$ cat config.mk
export PLATFORM = ihp-sg13g2
export DESIGN_NAME = pwm_multi_ch
export DESIGN_NICKNAME = d
export VERILOG_FILES = /design/src/rtl/pwm_pkg.sv /design/src/rtl/pwm_btn_debounce.sv /design/src/rtl/pwm_multi_ch.sv
export SDC_FILE = /design/constraint.sdc
export NUM_CORES = 1
export LEC_CHECK = 0
export BUFFER_PORTS_ARGS = -buffer_cell sg13g2_buf_1
export CAP_MARGIN = 0
export CORE_MARGIN = 30
export CORE_UTILIZATION = 30
export CTS_BUF_LIST = sg13g2_buf_16
export DETAILED_ROUTE_END_ITERATION = 8
export MAX_ROUTING_LAYER = Metal4
export PLACE_DENSITY_LB_ADDON = 0.2
export SYNTH_ARGS = -nofsm -noshare
export SYNTH_HDL_FRONTEND = slang
export SYNTH_SLANG_ARGS = --single-unit
$ cat constraint.sdc
create_clock -name clk -period 3.5 [get_ports clk]
set_input_delay 0.175 -clock clk [delete_from_list [all_inputs] [get_ports clk]]
set_output_delay 0.175 -clock clk [all_outputs]
set_load 0.01 [all_outputs]
$ cat src/rtl/pwm_pkg.sv
`default_nettype none
// ============================================================================
//  Module   : pwm_pkg
//  Purpose  : Shared constants, types and helpers for the multi-channel PWM.
//  Revision : 1.0 - initial release
// ============================================================================
package pwm_pkg;

    localparam logic MODE_EDGE   = 1'b0;
    localparam logic MODE_CENTER = 1'b1;

    typedef enum logic [0:0] {
        DIR_UP   = 1'b0,
        DIR_DOWN = 1'b1
    } dir_t;

    // Ceil-log2 with a floor of one bit, so single-entry selectors stay legal.
    function automatic int clog2_min1(input int value);
        int w;
        w = 1;
        for (int i = 1; i < 31; i++) begin
            if ((1 << i) < value) begin
                w = i + 1;
            end
        end
        return w;
    endfunction

endpackage
`default_nettype wire

$ cat src/rtl/pwm_btn_debounce.sv
`default_nettype none
// ============================================================================
//  Module   : pwm_btn_debounce
//  Purpose  : Synchronise a raw button, sample it on a shared strobe and emit
//             a one-clock pulse on each accepted press.
//  Revision : 1.0 - initial release
// ============================================================================
module pwm_btn_debounce
    import pwm_pkg::*;
(
    input  logic clk,
    input  logic rst,
    input  logic stb,
    input  logic btn,
    output logic pulse
);

    logic [1:0] r_sync;
    logic       r_sample;
    logic       r_pulse;

    always_ff @(posedge clk) begin
        if (!rst) begin
            r_sync   <= '0;
            r_sample <= 1'b0;
            r_pulse  <= 1'b0;
        end else begin
            r_sync  <= {r_sync[0], btn};
            r_pulse <= 1'b0;
            // Bounces shorter than the strobe spacing are seen at most once.
            if (stb) begin
                r_sample <= r_sync[1];
                r_pulse  <= r_sync[1] & ~r_sample;
            end
        end
    end

    assign pulse = r_pulse;

endmodule
`default_nettype wire

$ cat src/rtl/pwm_multi_ch.sv
`default_nettype none
// ============================================================================
//  Module   : pwm_multi_ch
//  Purpose  : N-channel PWM with shared prescaler/period counter, shadowed
//             per-channel duty and debounced inc/dec buttons.
//  Revision : 1.0 - initial release
// ============================================================================
module pwm_multi_ch
    import pwm_pkg::*;
#(
    parameter int CH        = 4,
    parameter int RES_W     = 8,
    parameter int DUTY_INIT = 128,
    parameter int STEP      = 1,
    parameter int DEB_DIV   = 16
) (
    input  logic                         clk,
    input  logic                         rst,
    input  logic [5:0]                   divisor,
    input  logic [RES_W-1:0]             period,
    input  logic                         mode,
    input  logic [CH-1:0]                ch_en,
    input  logic [clog2_min1(CH)-1:0]    sel,
    input  logic                         increase_duty,
    input  logic                         decrease_duty,
    output logic [CH-1:0]                pwm_out,
    output logic                         period_end,
    output logic [RES_W:0]               duty_rd
);

    localparam int                c_sel_w     = clog2_min1(CH);
    localparam int                c_deb_w     = clog2_min1(DEB_DIV);
    localparam logic [RES_W:0]    c_duty_init = (RES_W+1)'(DUTY_INIT);
    localparam logic [RES_W:0]    c_duty_max  = {1'b1, {RES_W{1'b0}}};
    localparam logic [RES_W:0]    c_step_n    = (RES_W+1)'(STEP);
    localparam logic [RES_W+1:0]  c_step_w    = (RES_W+2)'(STEP);

    logic [5:0]         r_presc;
    logic [RES_W-1:0]   r_cnt;
    dir_t               r_dir;
    logic [RES_W-1:0]   r_period_act;
    logic               r_mode_act;
    logic               r_period_end;
    logic [c_deb_w-1:0] r_deb_cnt;

    logic               w_tick;
    logic               w_boundary;
    logic [RES_W-1:0]   w_cnt_nxt;
    dir_t               w_dir_nxt;
    logic [RES_W-1:0]   w_restart;
    logic [RES_W:0]     w_duty_lim;
    logic               w_deb_stb;
    logic               w_inc_p;
    logic               w_dec_p;
    logic               w_upd;
    logic [c_sel_w-1:0] w_sel_idx;
    logic               w_sel_ok;
    logic [RES_W:0]     w_duty_regs [CH];
    logic [RES_W:0]     w_duty_cur;
    logic [RES_W+1:0]   w_sum;
    logic [RES_W:0]     w_duty_inc;
    logic [RES_W:0]     w_duty_dec;
    logic [RES_W:0]     w_duty_new;

    assign w_tick     = (r_presc == divisor);
    assign w_deb_stb  = (r_deb_cnt == c_deb_w'(DEB_DIV - 1));
    assign w_duty_lim = {1'b0, period} + (RES_W+1)'(1);
    // The next period starts past its own zero tick when it will run centred.
    assign w_restart  = ((mode == MODE_CENTER) && (period != '0)) ? RES_W'(1) : '0;

    always_comb begin
        w_cnt_nxt  = r_cnt;
        w_dir_nxt  = r_dir;
        w_boundary = 1'b0;
        if (w_tick) begin
            if (r_mode_act == MODE_EDGE) begin
                w_dir_nxt = DIR_UP;
                if (r_cnt >= r_period_act) begin
                    w_boundary = 1'b1;
                    w_cnt_nxt  = w_restart;
                end else begin
                    w_cnt_nxt = r_cnt + RES_W'(1);
                end
            end else if (r_period_act == '0) begin
                w_boundary = 1'b1;
                w_dir_nxt  = DIR_UP;
                w_cnt_nxt  = w_restart;
            end else if (r_dir == DIR_UP) begin
                if (r_cnt >= r_period_act) begin
                    w_dir_nxt = DIR_DOWN;
                    w_cnt_nxt = r_cnt - RES_W'(1);
                end else begin
                    w_cnt_nxt = r_cnt + RES_W'(1);
                end
            end else begin
                if (r_cnt == '0) begin
                    w_boundary = 1'b1;
                    w_dir_nxt  = DIR_UP;
                    w_cnt_nxt  = w_restart;
                end else begin
                    w_cnt_nxt = r_cnt - RES_W'(1);
                end
            end
        end
    end

    always_ff @(posedge clk) begin
        if (!rst) begin
            r_presc      <= '0;
            r_cnt        <= '0;
            r_dir        <= DIR_UP;
            r_period_act <= period;
            r_mode_act   <= mode;
            r_period_end <= 1'b0;
            r_deb_cnt    <= '0;
        end else begin
            r_presc      <= w_tick ? '0 : r_presc + 6'd1;
            r_cnt        <= w_cnt_nxt;
            r_dir        <= w_dir_nxt;
            r_period_end <= w_boundary;
            r_deb_cnt    <= w_deb_stb ? '0 : r_deb_cnt + c_deb_w'(1);
            if (w_boundary) begin
                r_period_act <= period;
                r_mode_act   <= mode;
            end
        end
    end

    pwm_btn_debounce u_deb_inc (
        .clk   (clk),
        .rst   (rst),
        .stb   (w_deb_stb),
        .btn   (increase_duty),
        .pulse (w_inc_p)
    );

    pwm_btn_debounce u_deb_dec (
        .clk   (clk),
        .rst   (rst),
        .stb   (w_deb_stb),
        .btn   (decrease_duty),
        .pulse (w_dec_p)
    );

    generate
        if (CH == 1) begin : g_sel_single
            assign w_sel_idx = '0;
        end else begin : g_sel_multi
            assign w_sel_idx = sel;
        end
    endgenerate

    assign w_sel_ok   = (int'(w_sel_idx) < CH);
    assign w_duty_cur = w_duty_regs[w_sel_idx];
    assign duty_rd    = w_sel_ok ? w_duty_cur : '0;

    // Simultaneous inc and dec pulses cancel out.
    assign w_upd      = w_inc_p ^ w_dec_p;
    assign w_sum      = {1'b0, w_duty_cur} + c_step_w;
    assign w_duty_inc = (w_sum > {1'b0, c_duty_max}) ? c_duty_max : w_sum[RES_W:0];
    assign w_duty_dec = (w_duty_cur < c_step_n) ? '0 : w_duty_cur - c_step_n;
    assign w_duty_new = w_inc_p ? w_duty_inc : w_duty_dec;

    generate
        for (genvar gi = 0; gi < CH; gi++) begin : g_ch
            logic [RES_W:0] r_duty_reg;
            logic [RES_W:0] r_duty_act;
            logic           r_pwm;

            always_ff @(posedge clk) begin
                if (!rst) begin
                    r_duty_reg <= c_duty_init;
                    r_duty_act <= c_duty_init;
                    r_pwm      <= 1'b0;
                end else begin
                    if (w_upd && (w_sel_idx == c_sel_w'(gi))) begin
                        r_duty_reg <= w_duty_new;
                    end
                    // Shadow copy only moves at the boundary, so widths never tear.
                    if (w_boundary) begin
                        r_duty_act <= (r_duty_reg < w_duty_lim) ? r_duty_reg : w_duty_lim;
                    end
                    r_pwm <= ch_en[gi] & ({1'b0, r_cnt} < r_duty_act);
                end
            end

            assign w_duty_regs[gi] = r_duty_reg;
            assign pwm_out[gi]     = r_pwm;
        end
    endgenerate

    assign period_end = r_period_end;

endmodule
`default_nettype wire
==> impl_metrics.tcl <==
set metrics [dict create \
    crit_buf_inv 2 \
    start_util_pct 30.24 \
    min_to "g_ch[1].r_pwm" \
    crit_type "flop to flop" \
    synth_simple_gate_area_share_pct 22.70 \
    worstPathArrival_ps 2190 \
    io_buffers 38 \
    cts_buffer_depth 3 \
    dp_hpwl_um 25110 \
    overflow 0 \
    ys_types 41 \
    maxSlewHeadroom_pct 79.95 \
    drv_fanout 1 \
    yosys_warnings 1 \
    core_um2 48200 \
    yosys.area.top_type "dfrbpq_1" \
    drc 0 \
    peakVddDrop_mv 2.622 \
    crit_path_max_fanout 8 \
    rows 58 \
    die-area_um2 78630 \
    synthTopCellsByArea "dfrbpq_1, o21ai_1, nand2_1" \
    synthCells 997 \
    clock_sinks 113 \
    power_mw 4.691 \
    avgSynthCellArea_um2 14.62 \
    violations "max-fanout violations" \
    synthMuxAreaShare_pct 6.959 \
    fin_nets 1181 \
    p_per_area_nw_per_um2 272.6 \
    drtPass1Iterations 4 \
    hold_path.class "primary input to flop" \
    critPathSlowestCell "nand3_1" \
    worstSetupStartpointType "flop" \
    r2r_end "g_ch[0].r_duty_act[2]" \
    hold_depth 2 \
    nWellTaps 0 \
    crit_path_end_kind "flop" \
    worstSkewPairLatency_ps 290 \
    synth_compound_area_share_pct 18.38 \
    setup_tns_ps 0 \
    cts-htree-levels 5 \
    postSynthRegisterBits 113 \
    rrSetupSlack_ps 1460 \
    routed_wl_um 31660 \
    grt_use_total_pct 7.560 \
    clkTransAtPathRegs_ps 20 \
    wl_per_cell_um 27.08 \
    antenna_found_initial 0 \
    first_global_vias 7145 \
    slowest_delay_ps 460 \
    cts_tree "done" \
    fmax_ghz 0.4912 \
    rr_worst_depth 8 \
    period_share_pct 58.17 \
    grt_pass1_wl_um 49320 \
    crit_family "simple AND/OR/NAND/NOR gates" \
    status "complete, but fails checks" \
    period_needed_ps 2036 \
    tightest_slew_ps 502.6 \
    setup_viol 0 \
    area_delta_synth_final_pct 18.08 \
    cts_buffers 49 \
    ys_seq_area_share_pct 37.98 \
    utilization_pct 35.71 \
    rsz0062_at_grt "no" \
    power_leakage_nw 2023 \
    grt_max_degree 17 \
    path_common_cell "buf_1" \
    worstPathCellList "or4_1 > nor4_2 > a21oi_2 > a221oi_1 > nand3_1 > buf_1 > buf_1 > o21ai_1" \
    layout-drive-gt1-share_pct 5.133 \
    layout_common_cells "o21ai_1, dfrbpq_1, tiehi, nand2_1, buf_1" \
    reg2reg_from "r_cnt[1]" \
    final_hold_viol_count 0 \
    die_h_um 280.4 \
    layout_commonest_cell "o21ai_1" \
    gp_congestion 0.6141 \
    metal4WireLength_um 850 \
    drt_iter0_drc 371 \
    yosys_most_used_dff "dfrbpq_1" \
    netlist.area_leader.share_pct 37.98 \
    worst_clock_skew_ps 7.414 \
    hp-start "ch_en[1]" \
    synth_comb_area_leader "simple AND/OR/NAND/NOR gates" \
    synthesis.area_um2 14580 \
    cap_violations 0 \
    worstPathRequired_ps 3650 \
    postRouteAntennaNets 0 \
    drv_slew 0 \
    io-pin-count 39 \
    dr_total_vias 6966 \
    synth_xor_area_share_pct 2.888 \
    wl_metal3_um 14020 \
    root_buffer "buf_16" \
    die_w_um 280.4 \
    n_antenna_cell 0 \
    wl_metal2_um 16790 \
    viasPerCell 5.959 \
]
==> worst max path at each step <==
stage	start	endpoint	slack, ps	cells past startpoint
floorplan	sel[1]	g_ch[2].r_duty_reg[2]	1760	13
global placement	period[3]	g_ch[3].r_duty_act[5]	1230	10
detailed placement	period[3]	g_ch[3].r_duty_act[5]	1220	10
CTS	r_cnt[2]	g_ch[0].r_duty_act[2]	1410	8
global route	r_cnt[4]	g_ch[2].r_duty_act[1]	1260	9
finish	r_cnt[1]	g_ch[0].r_duty_act[2]	1460	8
==> area by class of cell <==
type / instances / area, um^2
multi-input cells: 713 / 7423
clock buffers: 49 / 2223
flip-flops and latches: 113 / 5536
repair buffers: 103 / 774.7
clock inverters: 15 / 81.65
tie cells: 113 / 820.1
inverters: 63 / 352.0
fillers: 3159 / 30990
==> metal layers <==
layer	part of all wire [%]	track usage [%]
Metal2	53	13.51
Metal3	44	8.720
Metal4	2.7	0.1329
Metal5	0	-
==> cells by family after synthesis <==
family,count (synthesis)
buffers and inverters,170
AOI/OAI and AO/OA,261
DFF,113
other,1
and+or+nand+nor,377
xor gates and xnor gates,29
muxes,46
==> cells in the mapped netlist, types with 8 or more instances <==
master,number
a21o_1,24
a21oi_1,52
a221oi_1,32
a22oi_1,22
and2_1,40
buf_1,50
buf_2,14
buf_4,31
buf_8,9
dfrbpq_1,113
inv_1,60
mux2_1,37
mux4_1,9
nand2_1,104
nand2b_1,31
nand3_1,51
nand3b_1,13
nand4_1,14
nor2_1,55
nor2b_1,20
nor3_1,15
o21ai_1,129
or2_1,8
xnor2_1,15
xor2_1,14
==> power by group <==
part           internal [mW]  switching [mW]  total (mW)
clock                   2.04           0.654        2.69
combinational         0.0926           0.126       0.219
sequential              1.76          0.0157        1.78
total                   3.89           0.796        4.69
==> what timing repair did <==
action,4_1_cts,5_1_grt
hold buffers,0,3
gates resized for setup,0,0
setup buffers,0,0
endpoints found under the hold margin,0,3
==> through the flow <==
stage | instance area [um^2] | instances | hold WS, ps | setup WS [ps]
CTS | 17160 | 1166 | 4.980 | 1409
finish | 17210 | 1169 | 40.11 | 1464
detailed placement | 14860 | 1102 | 246.0 | 1224
global route | 17210 | 1169 | 2.984 | 1258
floorplan | 15390 | 1109 | 235.4 | 1756
global placement | 14860 | 1102 | 244.5 | 1234
Note: power is estimated with default switching activity, not from simulation.
